The PDK used here is IHP SG13G2 with a modified .lib file: the timing, capacitance and power values were changed, while the .lef, .gds and wire RC files are unchanged. All results below are for the modified .lib, and differ from what the original PDK gives.

$ cat src/rtl/word_serializer.sv
// word_serializer
// Parallel-to-serial stage feeding the serial pattern detector. It accepts
// WIDTH-bit words over a valid/ready handshake and emits one bit per clock
// on x. Back-to-back words leave no gap in the bit stream.
//
// Parameters:
//   WIDTH     data word width (>= 2)
//   MSB_FIRST 1: bit WIDTH-1 is sent first, 0: bit 0 is sent first
//   IDLE_BIT  value driven on x while no bit is being sent
//
// Ports:
//   clk        clock, rising edge
//   rst        synchronous active-high reset
//   in_data    parallel word, sampled only on an accept cycle
//   in_valid   upstream holds a word on in_data
//   in_ready   block can take a word this cycle (combinational)
//   x          serial bit (registered)
//   bit_valid  x carries a data or parity bit (registered)
//   last_bit   x carries the final bit of the current word (registered)
//   busy       a word is in flight
//
// Optional feature: define WORD_SERIALIZER_PARITY_EN to append an even
// parity bit (^in_data) after the WIDTH data bits of every word.
module word_serializer #(
  parameter int WIDTH     = 8,
  parameter bit MSB_FIRST = 1'b1,
  parameter bit IDLE_BIT  = 1'b0
) (
  input  logic             clk,
  input  logic             rst,
  input  logic [WIDTH-1:0] in_data,
  input  logic             in_valid,
  output logic             in_ready,
  output logic             x,
  output logic             bit_valid,
  output logic             last_bit,
  output logic             busy
);

`ifdef WORD_SERIALIZER_PARITY_EN
  localparam int NBITS = WIDTH + 1;
`else
  localparam int NBITS = WIDTH;
`endif
  localparam int CW = $clog2(NBITS + 1);

  typedef enum logic {IDLE, SHIFT} state_t;

  state_t           state;
  state_t           state_next;
  logic [WIDTH-1:0] shreg;
  logic [CW-1:0]    cnt;
  logic             accept;
  logic             first_bit;
  logic [WIDTH-1:0] load_rest;
  logic             shift_bit;
  logic [WIDTH-1:0] shift_rest;
`ifdef WORD_SERIALIZER_PARITY_EN
  logic             parity;
`endif

  // The first bit goes straight to x at the accepting edge, so the shift
  // register only keeps the bits that are still to come.
  always_comb begin
    first_bit  = 1'b0;
    load_rest  = '0;
    shift_bit  = 1'b0;
    shift_rest = '0;
    if (MSB_FIRST) begin
      first_bit  = in_data[WIDTH-1];
      load_rest  = in_data << 1;
      shift_bit  = shreg[WIDTH-1];
      shift_rest = shreg << 1;
    end else begin
      first_bit  = in_data[0];
      load_rest  = in_data >> 1;
      shift_bit  = shreg[0];
      shift_rest = shreg >> 1;
    end
  end

  // State register
  always_ff @(posedge clk) begin
    if (rst) begin
      state <= IDLE;
    end else begin
      state <= state_next;
    end
  end

  // Next-state logic: a word reloads from either IDLE or the last-bit
  // cycle of SHIFT; SHIFT drops to IDLE only when the last bit has gone
  // out with nothing new to take.
  always_comb begin
    state_next = state;
    case (state)
      IDLE:  if (accept) state_next = SHIFT;
      SHIFT: if (cnt == '0 && !accept) state_next = IDLE;
      default: state_next = IDLE;
    endcase
  end

  // Handshake and status outputs
  always_comb begin
    in_ready = !rst && (state == IDLE || (state == SHIFT && cnt == '0));
    accept   = in_valid && in_ready;
    busy     = (state == SHIFT);
  end

  // Datapath: cnt counts bits still to be presented after the one on x,
  // so cnt==0 marks the last bit and is where a new word may be loaded.
  always_ff @(posedge clk) begin
    if (rst) begin
      shreg     <= '0;
      cnt       <= '0;
      x         <= IDLE_BIT;
      bit_valid <= 1'b0;
      last_bit  <= 1'b0;
`ifdef WORD_SERIALIZER_PARITY_EN
      parity    <= 1'b0;
`endif
    end else if (accept) begin
      shreg     <= load_rest;
      cnt       <= CW'(NBITS - 1);
      x         <= first_bit;
      bit_valid <= 1'b1;
      last_bit  <= 1'b0;
`ifdef WORD_SERIALIZER_PARITY_EN
      parity    <= ^in_data;
`endif
    end else if (state == SHIFT) begin
      if (cnt == '0) begin
        x         <= IDLE_BIT;
        bit_valid <= 1'b0;
        last_bit  <= 1'b0;
      end else begin
        shreg     <= shift_rest;
        cnt       <= cnt - CW'(1);
        bit_valid <= 1'b1;
        last_bit  <= (cnt == CW'(1));
`ifdef WORD_SERIALIZER_PARITY_EN
        // cnt==1 here means the data bits are exhausted and the stored
        // parity bit is the one to present.
        x         <= (cnt == CW'(1)) ? parity : shift_bit;
`else
        x         <= shift_bit;
`endif
      end
    end
  end

endmodule

$ cat config.mk
export PLATFORM = ihp-sg13g2
export DESIGN_NAME = word_serializer
export DESIGN_NICKNAME = d
export VERILOG_FILES = /design/src/rtl/word_serializer.sv
export SDC_FILE = /design/constraint.sdc
export NUM_CORES = 1
export LEC_CHECK = 0
export BUFFER_PORTS_ARGS = -buffer_cell sg13g2_buf_2
export CELL_PAD_IN_SITES_DETAIL_PLACEMENT = 0
export CELL_PAD_IN_SITES_GLOBAL_PLACEMENT = 1
export CORE_AREA = 22 22 85 88
export DETAILED_ROUTE_END_ITERATION = 8
export DIE_AREA = 0 0 107 110
export GPL_TIMING_DRIVEN = 0
export LIB_FILES = /design/modified/sg13g2_stdcell_typ_1p20V_25C.lib
export PLACE_DENSITY = 0.79
export SYNTH_ARGS = -nofsm -noshare
export SYNTH_HDL_FRONTEND = slang
export SYNTH_SLANG_ARGS = --single-unit
$ cat constraint.sdc
create_clock -name clk -period 0.8 [get_ports clk]
set_input_delay 0 -clock clk [delete_from_list [all_inputs] [get_ports clk]]
set_output_delay 0 -clock clk [all_outputs]
set_load 0.005 [all_outputs]
$ cat ihp-sg13g2_excerpts/config.mk
# From ihp-sg13g2/config.mk (excerpt)
# A value set with ?= is a default, which the design's own settings replace.
export DONT_USE_CELLS += \
sg13g2_lgcp_1 \
sg13g2_sighold \
sg13g2_slgcp_1 \
sg13g2_dfrbp_2
export CORE_MARGIN ?= 17.5
export PLACE_DENSITY ?= 0.65
export MIN_ROUTING_LAYER    ?= Metal2
export MAX_ROUTING_LAYER    ?= Metal5
$ cat ihp-sg13g2_excerpts/tech.lef
# From ihp-sg13g2/lef/sg13g2_tech.lef (excerpt)
LAYER Metal2
  TYPE ROUTING ;
  DIRECTION VERTICAL ;
  PITCH 0.48 ;
  WIDTH 0.20 ;
END Metal2
LAYER Metal3
  TYPE ROUTING ;
  DIRECTION HORIZONTAL ;
  PITCH 0.42 ;
  WIDTH 0.20 ;
END Metal3
LAYER Metal4
  TYPE ROUTING ;
  DIRECTION VERTICAL ;
  PITCH 0.48 ;
  WIDTH 0.20 ;
END Metal4
LAYER Metal5
  TYPE ROUTING ;
  DIRECTION HORIZONTAL ;
  PITCH 0.42 ;
  WIDTH 0.20 ;
END Metal5
# From ihp-sg13g2/lef/sg13g2_stdcell.lef (excerpt)
SITE CoreSite
  CLASS CORE ;
  SIZE 0.48 BY 3.78 ;
END CoreSite
$ cat ihp-sg13g2_excerpts/setRC.tcl
# From ihp-sg13g2/setRC.tcl (excerpt)
# kohm/um and pF/um, for estimates until the routed wires are extracted.
set_layer_rc -layer Metal2 -resistance 2.53519E-03 -capacitance 1.69121E-04
set_layer_rc -layer Metal3 -resistance 1.54329E-03 -capacitance 1.82832E-04
set_layer_rc -layer Metal4 -resistance 6.31424E-04 -capacitance 1.66454E-04
set_layer_rc -layer Metal5 -resistance 6.84051E-04 -capacitance 8.57431E-05
set_wire_rc -signal -resistance 2.07259E-03 -capacitance 1.73072E-04
set_wire_rc -clock -resistance 2.48603E-03 -capacitance 1.44812E-04
$ cat ihp-sg13g2_excerpts/modified/cells.lib
/* Modified .lib (not the original IHP SG13G2 values) */
/* An excerpt, not the whole library; the values are the modified ones that the flow read. It holds,
   for a selection of cell families, the type with the most instances after synthesis of run 1. Some
   cells of the worst setup path after synthesis of run 1 are included. Some of that path's arcs
   have their delay table, with only the index points near the path's slews and loads. Where several
   tables fit an arc's edges, the slowest sets its delay; tables that set no delay on this path are
   left out. The other tables are samples, cut to their first index points. Other cells, attributes
   and tables are omitted. */
/* /design/modified/sg13g2_stdcell_typ_1p20V_25C.lib (modified) */
library (sg13g2_stdcell_typ_1p20V_25C) {
  delay_model : table_lookup;
  capacitive_load_unit (1,pf);
  leakage_power_unit : "1pW";
  time_unit : "1ns";
  voltage_unit : "1V";
  nom_voltage : 1.2;
  power_lut_template (POWER_7x7ds1) {
    variable_1 : input_transition_time;
    variable_2 : total_output_net_capacitance;
  }
  lu_table_template (TIMING_DELAY_7x7ds1) {
    variable_1 : input_net_transition;
    variable_2 : total_output_net_capacitance;
  }
  power_lut_template (passive_POWER_7x1ds1) {
    variable_1 : input_transition_time;
  }
  cell (sg13g2_a221oi_1) {
    area : 14.5152;
    cell_leakage_power : 124.706;
    pin (Y) {
      direction : "output";
      function : "!((A1*A2)+(B1*B2)+C1)";
      timing () {
        related_pin : "A1";
        timing_sense : negative_unate;
        timing_type : combinational;
        when : "(A2 * B1 * !B2 * !C1)";
        cell_rise (TIMING_DELAY_7x7ds1) {
          index_1 ("0.0186, 0.0966, 0.174");
          index_2 ("0.001, 0.0234");
          values ( \
            "0.124944, 0.3596", \
            "0.15811, 0.395226", \
            "0.181129, 0.422081" \
          );
        }
      }
      internal_power () {
        related_pin : "C1";
        rise_power (POWER_7x7ds1) {
          index_1 ("0.0186, 0.0966");
          index_2 ("0.001, 0.0234, 0.039");
          values ( \
            "0.0034526, 0.00374208, 0.00374305", \
            "0.00331986, 0.00352068, 0.00355272" \
          );
        }
      }
    }
    pin (A1) {
      direction : "input";
      capacitance : 0.00355986;
    }
    pin (A2) {
      direction : "input";
      capacitance : 0.00360296;
    }
    pin (B1) {
      direction : "input";
      capacitance : 0.00350944;
    }
    pin (B2) {
      direction : "input";
      capacitance : 0.00362471;
    }
    pin (C1) {
      direction : "input";
      capacitance : 0.00342708;
    }
  }
  cell (sg13g2_and3_1) {
    area : 12.7008;
    cell_leakage_power : 175.994;
    pin (X) {
      direction : "output";
      function : "(A*B*C)";
      timing () {
        related_pin : "A";
        timing_sense : positive_unate;
        timing_type : combinational;
        cell_rise (TIMING_DELAY_7x7ds1) {
          index_1 ("0.0186, 0.0966");
          index_2 ("0.001, 0.0234");
          values ( \
            "0.0809104, 0.148957", \
            "0.10953, 0.178036" \
          );
        }
      }
    }
    pin (A) {
      direction : "input";
      capacitance : 0.00253572;
    }
    pin (B) {
      direction : "input";
      capacitance : 0.00251441;
    }
    pin (C) {
      direction : "input";
      capacitance : 0.00252248;
    }
  }
  cell (sg13g2_buf_1) {
    area : 7.2576;
    cell_leakage_power : 87.1504;
    pin (X) {
      direction : "output";
      function : "A";
    }
    pin (A) {
      direction : "input";
      capacitance : 0.00221812;
    }
  }
  cell (sg13g2_buf_8) {
    area : 23.5872;
    pin (X) {
      direction : "output";
      function : "A";
      timing () {
        related_pin : "A";
        timing_sense : positive_unate;
        timing_type : combinational;
        cell_rise (TIMING_DELAY_7x7ds1) {
          index_1 ("0.0186, 0.0966, 0.174");
          index_2 ("0.001, 0.1872");
          values ( \
            "0.039668, 0.0913848", \
            "0.0665117, 0.119063", \
            "0.083976, 0.137922" \
          );
        }
      }
    }
    pin (A) {
      direction : "input";
      capacitance : 0.00839446;
    }
  }
  cell (sg13g2_dfrbpq_1) {
    area : 48.9888;
    cell_leakage_power : 382.887;
    pin (Q) {
      direction : "output";
      function : "IQ";
      timing () {
        related_pin : "CLK";
        timing_sense : non_unate;
        timing_type : rising_edge;
        cell_rise (TIMING_DELAY_7x7ds1) {
          index_1 ("0.0186, 0.0966");
          index_2 ("0.0234, 0.039");
          values ( \
            "0.210478, 0.251628", \
            "0.246717, 0.287977" \
          );
        }
      }
    }
    pin (CLK) {
      direction : "input";
      capacitance : 0.00265889;
      internal_power () {
        rise_power (passive_POWER_7x1ds1) {
          index_1 ("0.0186, 0.0966, 0.174");
          values ( \
            "0.00673855, 0.0065029, 0.00651901" \
          );
        }
      }
    }
    pin (D) {
      direction : "input";
      capacitance : 0.00136284;
    }
    pin (RESET_B) {
      direction : "input";
      capacitance : 0.00488319;
    }
    ff (IQ,IQN) {
      clear : "RESET_B'";
      clocked_on : "CLK";
      next_state : "D";
    }
  }
  cell (sg13g2_inv_1) {
    area : 5.4432;
    cell_leakage_power : 74.9738;
    pin (Y) {
      direction : "output";
      function : "!(A)";
      timing () {
        related_pin : "A";
        timing_sense : negative_unate;
        timing_type : combinational;
        cell_rise (TIMING_DELAY_7x7ds1) {
          index_1 ("0.0186, 0.0966");
          index_2 ("0.001, 0.0234");
          values ( \
            "0.0170687, 0.0704644", \
            "0.0330617, 0.105725" \
          );
        }
      }
    }
    pin (A) {
      direction : "input";
      capacitance : 0.00226529;
    }
  }
  cell (sg13g2_mux2_1) {
    area : 18.144;
    cell_leakage_power : 174.901;
    pin (X) {
      direction : "output";
      function : "(!S*A0)+(S*A1)";
      timing () {
        related_pin : "A0";
        timing_sense : positive_unate;
        timing_type : combinational;
        cell_rise (TIMING_DELAY_7x7ds1) {
          index_1 ("0.0186, 0.0966, 0.174");
          index_2 ("0.001, 0.0234, 0.039");
          values ( \
            "0.0668757, 0.126655, 0.16423", \
            "0.0969375, 0.156998, 0.194655", \
            "0.117394, 0.178211, 0.215989" \
          );
        }
      }
    }
    pin (A0) {
      direction : "input";
      capacitance : 0.00214102;
    }
    pin (A1) {
      direction : "input";
      capacitance : 0.00222115;
    }
    pin (S) {
      direction : "input";
      capacitance : 0.00388874;
    }
  }
  cell (sg13g2_nand2_2) {
    area : 10.8864;
    pin (Y) {
      direction : "output";
      function : "!(A*B)";
      timing () {
        related_pin : "B";
        timing_sense : negative_unate;
        timing_type : combinational;
        cell_fall (TIMING_DELAY_7x7ds1) {
          index_1 ("0.0186, 0.0966, 0.174");
          index_2 ("0.001, 0.0468");
          values ( \
            "0.0264964, 0.105216", \
            "0.0453108, 0.134421", \
            "0.0558738, 0.159345" \
          );
        }
      }
    }
    pin (A) {
      direction : "input";
      capacitance : 0.00659811;
    }
    pin (B) {
      direction : "input";
      capacitance : 0.00674149;
    }
  }
  cell (sg13g2_nand2b_1) {
    area : 9.072;
    cell_leakage_power : 120.901;
    pin (Y) {
      direction : "output";
      function : "!(!A_N*B)";
    }
    pin (A_N) {
      direction : "input";
      capacitance : 0.00264577;
    }
    pin (B) {
      direction : "input";
      capacitance : 0.00356994;
    }
  }
  cell (sg13g2_nor2b_1) {
    area : 9.072;
    cell_leakage_power : 101.601;
    pin (Y) {
      direction : "output";
      function : "!(A+!B_N)";
      timing () {
        related_pin : "A";
        timing_sense : negative_unate;
        timing_type : combinational;
        cell_rise (TIMING_DELAY_7x7ds1) {
          index_1 ("0.0186, 0.0966");
          index_2 ("0.001, 0.0234, 0.039");
          values ( \
            "0.024019, 0.1143, 0.175614", \
            "0.0396128, 0.138285, 0.199677" \
          );
        }
      }
    }
    pin (A) {
      direction : "input";
      capacitance : 0.00301118;
    }
    pin (B_N) {
      direction : "input";
      capacitance : 0.00233391;
    }
  }
  cell (sg13g2_o21ai_1) {
    area : 9.072;
    cell_leakage_power : 117.775;
    pin (Y) {
      direction : "output";
      function : "!((A1+A2)*B1)";
      timing () {
        related_pin : "A1";
        timing_sense : negative_unate;
        timing_type : combinational;
        cell_rise (TIMING_DELAY_7x7ds1) {
          index_1 ("0.0186, 0.0966");
          index_2 ("0.001, 0.0234, 0.039");
          values ( \
            "0.051468, 0.172193, 0.254858", \
            "0.0734182, 0.197145, 0.280027" \
          );
        }
      }
      internal_power () {
        related_pin : "B1";
        rise_power (POWER_7x7ds1) {
          index_1 ("0.0186, 0.0966, 0.174");
          index_2 ("0.001, 0.0234");
          values ( \
            "0.00155353, 0.00202463", \
            "0.00141284, 0.00180812", \
            "0.00154886, 0.00167542" \
          );
        }
      }
    }
    pin (A1) {
      direction : "input";
      capacitance : 0.00266352;
    }
    pin (A2) {
      direction : "input";
      capacitance : 0.00263907;
    }
    pin (B1) {
      direction : "input";
      capacitance : 0.00253561;
    }
  }
  cell (sg13g2_or2_1) {
    area : 9.072;
    cell_leakage_power : 118.342;
    pin (X) {
      direction : "output";
      function : "(A+B)";
    }
    pin (A) {
      direction : "input";
      capacitance : 0.002765;
    }
    pin (B) {
      direction : "input";
      capacitance : 0.00257277;
    }
  }
  cell (sg13g2_or4_2) {
    area : 16.3296;
    pin (X) {
      direction : "output";
      function : "(A+B+C+D)";
      timing () {
        related_pin : "A";
        timing_sense : positive_unate;
        timing_type : combinational;
        cell_rise (TIMING_DELAY_7x7ds1) {
          index_1 ("0.0966, 0.174");
          index_2 ("0.001, 0.0468");
          values ( \
            "0.0738594, 0.119383", \
            "0.0936822, 0.140286" \
          );
        }
      }
    }
    pin (A) {
      direction : "input";
      capacitance : 0.00287607;
    }
    pin (B) {
      direction : "input";
      capacitance : 0.00279455;
    }
    pin (C) {
      direction : "input";
      capacitance : 0.00275912;
    }
    pin (D) {
      direction : "input";
      capacitance : 0.00266343;
    }
  }
  cell (sg13g2_tiehi) {
    area : 7.2576;
    cell_leakage_power : 51.0982;
    pin (L_HI) {
      direction : "output";
      function : "1";
    }
  }
  cell (sg13g2_xor2_1) {
    area : 14.5152;
    cell_leakage_power : 179.272;
    pin (X) {
      direction : "output";
      function : "(A^B)";
      timing () {
        related_pin : "A";
        timing_sense : non_unate;
        timing_type : combinational;
        cell_rise (TIMING_DELAY_7x7ds1) {
          index_1 ("0.0186, 0.0966");
          index_2 ("0.001, 0.0234");
          values ( \
            "0.0581389, 0.18876", \
            "0.0864662, 0.221529" \
          );
        }
      }
    }
    pin (A) {
      direction : "input";
      capacitance : 0.00580272;
    }
    pin (B) {
      direction : "input";
      capacitance : 0.00518697;
    }
  }
}
# results with the modified .lib
---- Word-level counts from Yosys, hierarchy flattened ----
Index checks and enable logic that the tools add are counted.
word-level totals
  logic and storage cells ................. 40
  flip-flop bits (word level) ............. 15
  output and inout port bits .............. 5
operators by class
  add/subtract/negate cells ............... 1
  bitwise operators ....................... 2
  muxes and demuxes ....................... 16
  reduce and logical (&&, ||, !) cells .... 12
  equal/unequal tests ..................... 2
operator list
  kind                                                                number
  8-bit 2-to-1 mux                                                    3
  1-bit 2-to-1 mux                                                    9
  3-bit 2-to-1 mux                                                    3
  4-bit by 1-bit == test with 1-bit output, second input constant     1
  1-bit logical AND                                                   4
  4-bit logical NOT                                                   1
  2-bit AND reduction                                                 2
  4-bit by 1-bit subtractor with 4-bit output, second input constant  1
  1-bit logical NOT                                                   2
  2-bit != test, second input constant                                1
  1-bit NOT                                                           2
  1-bit case mux with 2 select lines                                  1
  2-bit nonzero test                                                  1
  2-bit OR reduction                                                  1
  1-bit logical OR                                                    1

---- Depth between registers and ports, before layout ----
Gate-level depths: netlist of run 1.
  word-level depth ........................ 9
  gate-level depth with buffers ........... 4
  depth with buffers taken out ............ 3

---- Least setup slack after synthesis of run 1 ----
No wires, ideal clock.
  kind .................................... register -> register
  start point ............................. reg cnt[0]
  end point ............................... reg x
  arrival time ............................ 571 ps
  period minus slack after synthesis ...... 707 ps
  data required time ...................... 665 ps
  buffers on the path ..................... 1
  cell stages (with the launch flop) ...... 5
  slack ................................... 93 ps
  cell sequence ........................... dfrbpq_1 or4_2 buf_8 nand2_2 a221oi_1
between the ends
  word-level cells in the longest chain between the ends .. 6
  elaborated cells between the ends (all ways) .. 9
  classes of those cells .................. mux (3); reduce/logical (6)
ends and longest elaborated chain
  what                                                    RTL line  text
  start: declaration                                      52        logic [CW-1:0] cnt;
  start signal: assignment                                124       cnt <= CW'(NBITS - 1);
  start signal: assignment                                138       cnt <= cnt - CW'(1);
  4-bit logical NOT *                                     105, 132
  1-bit logical AND                                       105       in_ready = !rst && (state == IDLE || (state == SHIFT && cnt == '0));
  1-bit logical OR                                        105
  1-bit logical AND                                       105
  1-bit logical AND                                       106       accept = in_valid && in_ready;
  1-bit 2-to-1 mux or 2-bit nonzero test (tied branches)  n/a
  end signal: assignment                                  125       x <= first_bit;
  end signal: assignment                                  146       x <= shift_bit;
  end: declaration                                        34        output logic x,
Mark *: on every way between the ends. The rest lies on a longest branch, timed or not. The select of a mux whose other input is x is not followed.
A chain may end at the register's enable or synchronous reset.

---- Worst setup path in the final report of run 1 ----
  start point ............................. reg cnt[3]
  end point ............................... reg shreg[5]
between the ends
  word-level cells in the longest chain between the ends .. 7
  elaborated cells between the ends (all ways) .. 9
  classes of those cells .................. eq/ne (1); mux (1); reduce/logical (7)
ends and longest elaborated chain
  what                                                                  RTL line  text
  4-bit logical NOT *                                                   105, 132
  1-bit logical AND                                                     105
  1-bit logical OR                                                      105
  1-bit logical AND                                                     105
  1-bit logical AND                                                     106
  2-bit != test (no source line) or 2-bit nonzero test (tied branches)  n/a
  2-bit AND reduction (no source line)                                  n/a
  end signal: assignment                                                123       shreg <= load_rest;
  end signal: assignment                                                137       shreg <= shift_rest;
  end: declaration                                                      51        logic [WIDTH-1:0] shreg;
Mark *: on every way between the ends. The rest lies on a longest branch, timed or not.

---- The excerpt's cells in the synthesized netlist of run 1 ----
instances and area
  cell             number  area (um2)
  dfrbpq_1         15      734.8
  o21ai_1          10      90.7
  a221oi_1         9       130.6
  nor2b_1          8       72.6
  nand2b_1         7       63.5
  or2_1            3       27.2
  buf_1            3       21.8
  buf_8            2       47.2
  inv_1            2       10.9
  mux2_1           1       18.1
  or4_2            1       16.3
  xor2_1           1       14.5
  and3_1           1       12.7
  nand2_2          1       10.9
  tiehi            1       7.3
  other types (9)  17      165.1
  all cells        82      1,444.3

---- Worst setup path after synthesis of run 1, arc by arc ----
No wires, ideal clock.
start of the path
  kind .................................... register -> register
  launch clock arrival .................... 0.0000 ns
arc by arc
  cell      arc       transitions   input slew (ns)  fanout  load capacitance (pF)  cell delay (ns)
  dfrbpq_1  CLK -> Q  rise -> rise  0.0000           7       0.0247                 0.2053
  or4_2     A -> X    rise -> rise  0.1029           1       0.0085                 0.0830
  buf_8     A -> X    rise -> rise  0.0218           10      0.0478                 0.0538
  nand2_2   B -> Y    rise -> fall  0.0263           8       0.0286                 0.0765
  a221oi_1  A1 -> Y   fall -> rise  0.0752           1       0.0014                 0.1527
end of the path
  arrival time ............................ 0.5712 ns
  data required time ...................... 0.6646 ns
  slack ................................... 0.0933 ns

# results with the modified .lib
==> summary.txt, run 1 <==
Max Slew Vio Count = 0
Status = finished clean
Longest Clk Path Bufs = 2
Non-Filler Instances = 130
Clk_skew = 3.65 ps
Startpoint Class = flip-flop
Final core utilization = 46.9%
DR vias = 722
Starting density of the core = 35.7%
Fin crit share = 94.4%
Cts bufs inserted = 5
Worst Hold Class = in -> reg
Drc violations = 0
Crit path capture type = flip-flop
Max-fanout violation count = 0
H-tree depth = 2
Die height = 110 microns
Largest area contributor in the netlist = dfrbpq_1
Final hold viol count = 0
PortBufs = 14
N_diodes = 0
Worst-path clk slew = 30 ps
CP Cell Sequence = or4_2 > buf_16 > nand2_2 > buf_8 > a221oi_1
Core box area = 4040 sq um
Total track usage = 3.58%
Pre-CTS setup slack = -213 ps
Area Growth Syn to Fin = 31.2%
Clk sinks = 15
Vias in the first global route = 746
Top-area cell type share of the netlist area = 50.9%
# placed instances = 116
Largest family of logic cells by synthesized area = simple AND/OR/NAND/NOR gates
VDD IR-drop max = 0.00445 V
Pleak = 123 nW
Worst EP arrival = 730 ps
First-pass GRT wire length = 4470 microns
Routed Antenna Nets = 0
Routed vias/inst = 5.55
Yosys warns = 1
Crit Path Max Fanout = 8
Setup tns final = 0 ps
Mux cell area share after synthesis = 1.26%
Rel. slew slack = 94.0%
Area share of and/or/nand/nor cells after synthesis = 20.4%
Synthesized area per cell = 17.6 sq um
# Taps = 0
Unique masters post-synth = 24
Count leader, synth = dfrbpq_1
CTS Hold Buffers Added = 0
Req. time, crit path = 780 ps
Dpl cell area = 1720 sq um
Final nets = 142
Synthesized cell area = 1440 sq um
DRT Wirelength = 2850 microns
Rows = 17
Largest net degree at the start of global routing = 9
Top Ports = 16
Initial antenna violation count = 0
Synth top cells by count = 15 x dfrbpq_1, 10 x o21ai_1, 9 x a221oi_1
Yosys reg bits = 15
Final Cell Area = 1890 sq um
Drt first pass iters = 4
Syn Inst Count = 82
Routed WL per cell = 21.9 microns
DP HPWL = 2030 microns
Maximum Capacitance Violations = 0
Placer congestion estimate = 0.456
Chip width = 107 microns
Fmax = 1320 MHz
Final Setup Violations = 0
Critical-path cell with the highest stage delay = dfrbpq_2
Top cells by area, synth = dfrbpq_1 51%, a221oi_1 9.0%, o21ai_1 6.3%
DIE AREA = 11800 sq um
Sequential-to-total area share from yosys stat = 50.9%
Fin worst setup slack = 45.1 ps
Ys flop type = dfrbpq_1
Clock Latency Late Sink = 120 ps
Slew @ Worst Pin = 151 ps
Power Total = 1.19 mW
Minimum clock period = 755 ps
Worst hold margin = 12.1 ps
Total grt overflow = 0
PwrDens = 631 nW/um^2
Clock root buffer = buf_2
Starting DRT DRC Count = 39
Slowest stage delay, CP = 190 ps
Crit Path Category = reg -> reg
Cell family with most CP delay = flip-flops
Compound-Gate Fraction of Synth Area = 19.8%
Xor-xnor portion of the synthesized cell area = 1.01%
Fraction of layout cells with a size suffix above 1 = 27.7%
Critical path buffers and inverters = 2
CTS tree = built
-- worst paths after layout --
check	slack, ps	end	start	depth (start not counted)
worst min-delay path	10	shreg[3]	rst	2
worst min register to register	280	last_bit	last_bit	2
worst max-delay path	50	shreg[5]	cnt[3]	5
worst max register to register	50	shreg[5]	cnt[3]	5
-- flip-flops by register name, summed over array words and instances, names as in the netlist --
register and cells:
shreg 7, last_bit 1, cnt 4, bit_valid 1, x 1, busy 1
-- placed cells by master, fill, tap and decap left out, types with 3 or more instances in the layout --
cell type   n
buf_2      22
tiehi      15
buf_1      14
o21ai_1    10
dfrbpq_1   10
a221oi_1    9
nor2b_1     8
nand2b_1    7
dfrbpq_2    5
nor2_1      4
a21oi_1     4
buf_8       3
or2_1       3
-- worst reg2reg max path, delay by kind of cell, from the launching register on --
family	cells	stage delay, ps
compound gates	1	170
simple gates	2	130
flops	1	190
buf+inv	2	110
-- kinds of logic (layout without fill, tap and decap cells) --
family / Yosys count / in the layout
buf+inv: 8 / 42
mux: 1 / 1
xor+xnor: 1 / 1
simple gates: 31 / 31
other cells: 1 / 15
compound gates: 25 / 25
flops: 15 / 15
-- what timing repair did --
item / in CTS / in global routing
pin swaps: 1 / 4
setup buffers: 5 / 5
endpoints found under the setup margin: 12 / 9
gates resized for setup: 8 / 7
-- metal layers --
layer | vias up | track usage, % | wire length [microns]
Metal5 | - | 0 | 0
Metal4 | 0 | 0 | 26
Metal3 | 13 | 5.48 | 1150
Metal2 | 325 | 9.23 | 1670
Metal1 | 384 | - | -
-- layout make-up --
class	count	area, sq um
Fill cell	255	2150
Inverter	2	10.9
Multi-Input combinational cell	58	613
Timing Repair Buffer	29	308
Tie cell	15	109
Buffer	5	54.4
Clock buffer	6	54.4
Sequential cell	15	744
-- power breakdown --
part,internal (mW),switching [mW],total (mW)
combinational,0.106,0.133,0.239
clock,0.100,0.166,0.267
sequential,0.667,0.0222,0.689
(Power assumes the default switching activity.)
==> inputs of run 2 (changes only) <==
--- a/config.mk
+++ b/config.mk
@@ -13,6 +13,7 @@
 export DIE_AREA = 0 0 107 110
 export GPL_TIMING_DRIVEN = 0
 export LIB_FILES = /design/modified/sg13g2_stdcell_typ_1p20V_25C.lib
+export MAX_ROUTING_LAYER = Metal4
 export PLACE_DENSITY = 0.79
 export SYNTH_ARGS = -nofsm -noshare
 export SYNTH_HDL_FRONTEND = slang
# results with the modified .lib
==> summary.txt, run 2 (synthesis results as in run 1) <==
Fmax = 1340 MHz
Net Sw Power = 320 uW
DRT Wirelength = 2860 microns
Top Ports = 16
Comb pwr share = 20.0%
Longest Clk Path Bufs = 2
Max FFs per register = 7
Fin worst setup slack = 51.5 ps
Register share of total power = 57.7%
Reg2reg start = cnt[3]
Slew @ Worst Pin = 153 ps
Drc violations = 0
Flop2flop setup slack = 50 ps
Cts bufs inserted = 5
Area Growth Syn to Fin = 31.2%
Rel. slew slack = 93.9%
PortBufs = 14
P_int = 873 uW
Min-delay src = rst
Global route hottest layer = Metal2
First-pass GRT wire length = 4470 microns
Chip width = 107 microns
Routed Antenna Nets = 0
Maximum Capacitance Violations = 0
Most frequent cells in the layout = 22 x buf_2, 15 x tiehi, 14 x buf_1
DR vias = 717
Final Cell Area = 1890 sq um
Initial antenna violation count = 0
Slowest stage delay, CP = 190 ps
Status = finished clean
Fin crit share = 93.6%
Total grt overflow = 0
Number of fill cells = 255
Routed WL per cell = 22.0 microns
Setup tns final = 0 ps
VDD IR-drop max = 0.00441 V
Starting DRT DRC Count = 21
CTS tree = built
Critical-path cell with the highest stage delay = dfrbpq_2
Most common cell after layout, fill and taps aside = buf_2
Core box area = 4040 sq um
Placer congestion estimate = 0.561
Final nets = 142
Vias in the first global route = 751
Worst EP arrival = 730 ps
PwrDens = 630 nW/um^2
DP HPWL = 2030 microns
Hold depth = 2
Clock Latency Late Sink = 120 ps
Final Setup Violations = 0
DIE AREA = 11800 sq um
Pre-CTS setup slack = -213 ps
Pleak = 123 nW
Rows = 17
Clock root buffer = buf_2
Startpoint Class = flip-flop
Crit path capture type = flip-flop
Starting density of the core = 35.7%
Fraction of layout cells with a size suffix above 1 = 27.7%
Clock network power share = 22.2%
Drt first pass iters = 4
Total track usage = 4.94%
Req. time, crit path = 780 ps
Clk_skew = 3.62 ps
Worst Hold Class = in -> reg
N_diodes = 0
Largest registers = shreg x7, cnt x4
H-tree depth = 2
Final core utilization = 46.9%
Metal3 GRT Util = 5.48%
GR Layer Usage Metal4 = 0%
Crit Path Category = reg -> reg
Worst hold endpoint = shreg[3]
GR Layer Usage Metal2 = 9.19%
Non-Filler Instances = 130
Largest net degree at the start of global routing = 9
Die height = 110 microns
Clk sinks = 15
# placed instances = 116
Max-fanout violation count = 0
Minimum clock period = 749 ps
# Taps = 0
Largest Register = shreg
Routed vias/inst = 5.52
Crit Path Max Fanout = 8
R2r worst-path depth = 5
Sw Ratio = 26.8%
Final hold viol count = 0
Worst-path clk slew = 30 ps
Worst reg2reg path endpoint = shreg[5]
Dpl cell area = 1720 sq um
Max Slew Vio Count = 0
CP Cell Sequence = or4_2 > buf_16 > nand2_2 > buf_8 > a221oi_1
-- run 2: cell counts in the layout (fill, tap and decap cells not counted) --
Identical to the previous run, type by type.
-- run 2: layer usage --
layer / wire [microns] / part of all wire (%)
Metal2: 1670 / 58
Metal3: 1160 / 41
Metal4: 26 / 0.91
Metal5: 0 / 0
-- run 2: power groups by stage --
| stage | clock [mW] | combinational (mW) | sequential, mW |
|---|---|---|---|
| 2_1_floorplan | 0 | 0.136 | 0.692 |
| 3_3_place_gp | 0 | 0.186 | 0.698 |
| 3_5_place_dp | 0 | 0.196 | 0.700 |
| 4_1_cts | 0.274 | 0.216 | 0.690 |
| 5_1_grt | 0.306 | 0.266 | 0.694 |
| 6_report | 0.265 | 0.239 | 0.689 |
-- run 2: what timing repair did --
action,CTS,global route
endpoints found under the hold margin,0,0
pin swaps,1,4
hold buffers,0,0
gates resized for setup,8,7
setup buffers,5,5
endpoints found under the setup margin,12,9
-- run 2: worst max-delay path by stage --
stage / start / to / cells past startpoint
detailed placement: cnt[0] / shreg[7] / 5
CTS: cnt[2] / shreg[4] / 6
finish: cnt[3] / shreg[5] / 5
global route: cnt[3] / shreg[5] / 5
global placement: cnt[0] / shreg[2] / 4
floorplan: cnt[0] / x / 4
-- run 2: worst max-delay path: cells and delay by family (launching register included) --
family | cells | cell delay, ps
buffers and inverters | 2 | 110
AND/OR/NAND/NOR | 2 | 130
AO/OA/AOI/OAI | 1 | 170
flip-flops | 1 | 190
-- run 2: per-stage QoR --
| stage | hold slack [ps] | power [mW] |
|---|---|---|
| 2_1_floorplan | 25.5 | 0.827 |
| 3_3_place_gp | 140 | 0.883 |
| 3_5_place_dp | 143 | 0.896 |
| 4_1_cts | 6.73 | 1.18 |
| 5_1_grt | 8.61 | 1.27 |
| 6_report | 12.1 | 1.19 |
-- run 2: final cells by class --
| class | instances | area [sq um] | share of cell area, % |
|---|---|---|---|
| Inverter | 2 | 10.9 | 0.575 |
| Timing Repair Buffer | 29 | 308 | 16.3 |
| Buffer | 5 | 54.4 | 2.87 |
| Sequential cell | 15 | 744 | 39.3 |
| Multi-Input combinational cell | 58 | 613 | 32.4 |
| Tie cell | 15 | 109 | 5.75 |
| Clock buffer | 6 | 54.4 | 2.87 |
==> inputs of run 3 (changes only) <==
--- a/config.mk
+++ b/config.mk
@@ -15,6 +15,7 @@
 export LIB_FILES = /design/modified/sg13g2_stdcell_typ_1p20V_25C.lib
 export MAX_ROUTING_LAYER = Metal4
 export PLACE_DENSITY = 0.79
+export REMOVE_ABC_BUFFERS = 1
 export SYNTH_ARGS = -nofsm -noshare
 export SYNTH_HDL_FRONTEND = slang
 export SYNTH_SLANG_ARGS = --single-unit
# results with the modified .lib
==> summary.txt, run 3 (synthesis results as in run 1) <==
Largest Register = shreg
Routed Antenna Nets = 0
Area Growth Syn to Fin = 27.6%
Pleak = 125 nW
CTS tree = built
Startpoint Class = flip-flop
DIE AREA = 11800 sq um
Rel. slew slack = 93.9%
Pre-CTS setup slack = -181 ps
Worst Hold Class = in -> reg
Min-delay src = rst
Placer congestion estimate = 0.561
Maximum Capacitance Violations = 0
Worst EP arrival = 720 ps
Cell family with most CP delay = flip-flops
DRT Wirelength = 2580 microns
RSZ-0062 raised after global routing = no
Number of fill cells = 255
Most common cell after layout, fill and taps aside = buf_2
Initial antenna violation count = 0
Critical-path cell with the highest stage delay = dfrbpq_2
Max Slew Vio Count = 0
Largest registers = shreg x7, cnt x4
Fmax = 1350 MHz
Vias in the first global route = 718
Metal3 WL = 1010 microns
Longest Clk Path Bufs = 2
Reg2reg start = cnt[3]
First-pass GRT wire length = 4150 microns
N_diodes = 0
Drc violations = 0
Core box area = 4040 sq um
# placed instances = 115
Clk_skew = 1.45 ps
Drt first pass iters = 4
Clock root buffer = buf_2
Setup tns final = 0 ps
R2r worst-path depth = 5
Status = finished clean
DP HPWL = 1960 microns
Max-fanout violation count = 0
VDD IR-drop max = 0.00186 V
Worst reg2reg path endpoint = shreg[5]
Starting DRT DRC Count = 21
Reg area = 742 sq um
Metal4 routed WL = 11 microns
Routed vias/inst = 5.30
CP Cell Sequence = or4_2 > buf_8 > nand2_2 > buf_4 > a221oi_1
Crit Path Max Fanout = 8
Final nets = 141
Total track usage = 4.54%
Req. time, crit path = 770 ps
Hold depth = 3
Wl on Metal2 = 1550 microns
Total grt overflow = 0
Cts bufs inserted = 5
CTS Hold Buffers Added = 0
H-tree depth = 2
# Taps = 0
Final hold viol count = 0
Max FFs per register = 7
Top Ports = 16
Flop2flop setup slack = 60 ps
Minimum clock period = 743 ps
Non-Filler Instances = 129
Rows = 17
Starting density of the core = 35.7%
Fraction of layout cells with a size suffix above 1 = 26.4%
Fin crit share = 92.9%
DR top layer = Metal4
Fin worst setup slack = 56.6 ps
Routed WL per cell = 20.0 microns
PortBufs = 15
Crit Path Category = reg -> reg
Clk sinks = 15
Power Total = 1.16 mW
Slew @ Worst Pin = 152 ps
DR vias = 684
Worst-path clk slew = 30 ps
Chip width = 107 microns
Most frequent cells in the layout = 21 x buf_2, 15 x tiehi, 14 x buf_1
Worst hold endpoint = cnt[3]
Die height = 110 microns
Multi-input logic area = 613 sq um
Final Setup Violations = 0
Crit path capture type = flip-flop
Critical path buffers and inverters = 2
Largest net degree at the start of global routing = 9
Slowest stage delay, CP = 190 ps
Worst hold margin = 88.4 ps
Clock Latency Late Sink = 120 ps
PwrDens = 632 nW/um^2
run 3: worst max-delay path by stage:
stage               startpoint  endpoint  slack (ps)  cells past startpoint
finish                  cnt[3]  shreg[5]          60                      5
global route            cnt[3]  shreg[2]           2                      5
CTS                     cnt[2]  shreg[2]          20                      5
detailed placement      cnt[0]  shreg[5]        -180                      4
global placement          busy         x        -170                      2
floorplan                 busy  shreg[2]           9                      2
run 3: per-layer routing:
| layer | up-vias | track usage (%) |
|---|---|---|
| Metal2 | 294 | 8.62 |
| Metal3 | 3 | 4.90 |
| Metal5 | - | - |
| Metal4 | 0 | 0 |
| Metal1 | 387 | - |
run 3: layout make-up:
class	count	share of cell area, %
Sequential cell	15	40.3
Multi-Input combinational cell	58	33.3
Timing Repair Buffer	33	17.0
Tie cell	15	5.91
Clock buffer	6	2.95
Inverter	2	0.591
run 3: tightest hold or removal path: cells and delay by family:
family | cells | cell delay, ps
AND/OR/NAND/NOR | 1 | 40
buffers and inverters | 2 | 140
run 3: repair_timing:
action	in CTS	in global routing
pin swaps	1	3
gates resized for setup	5	6
gates cloned	0	0
setup endpoints to repair	12	7
setup buffers	3	5
run 3: power by group:
part           total (mW)  internal, mW  switching (mW)
logic               0.218        0.0930           0.125
registers           0.687         0.666          0.0209
clock network       0.260         0.100           0.159
run 3: per-stage QoR:
step | util (%) | instance area, sq um
finish | 45.6 | 1840
global route | 45.6 | 1840
CTS | 43.9 | 1770
detailed placement | 41.5 | 1680
global placement | 39.7 | 1600
floorplan | - | 1470
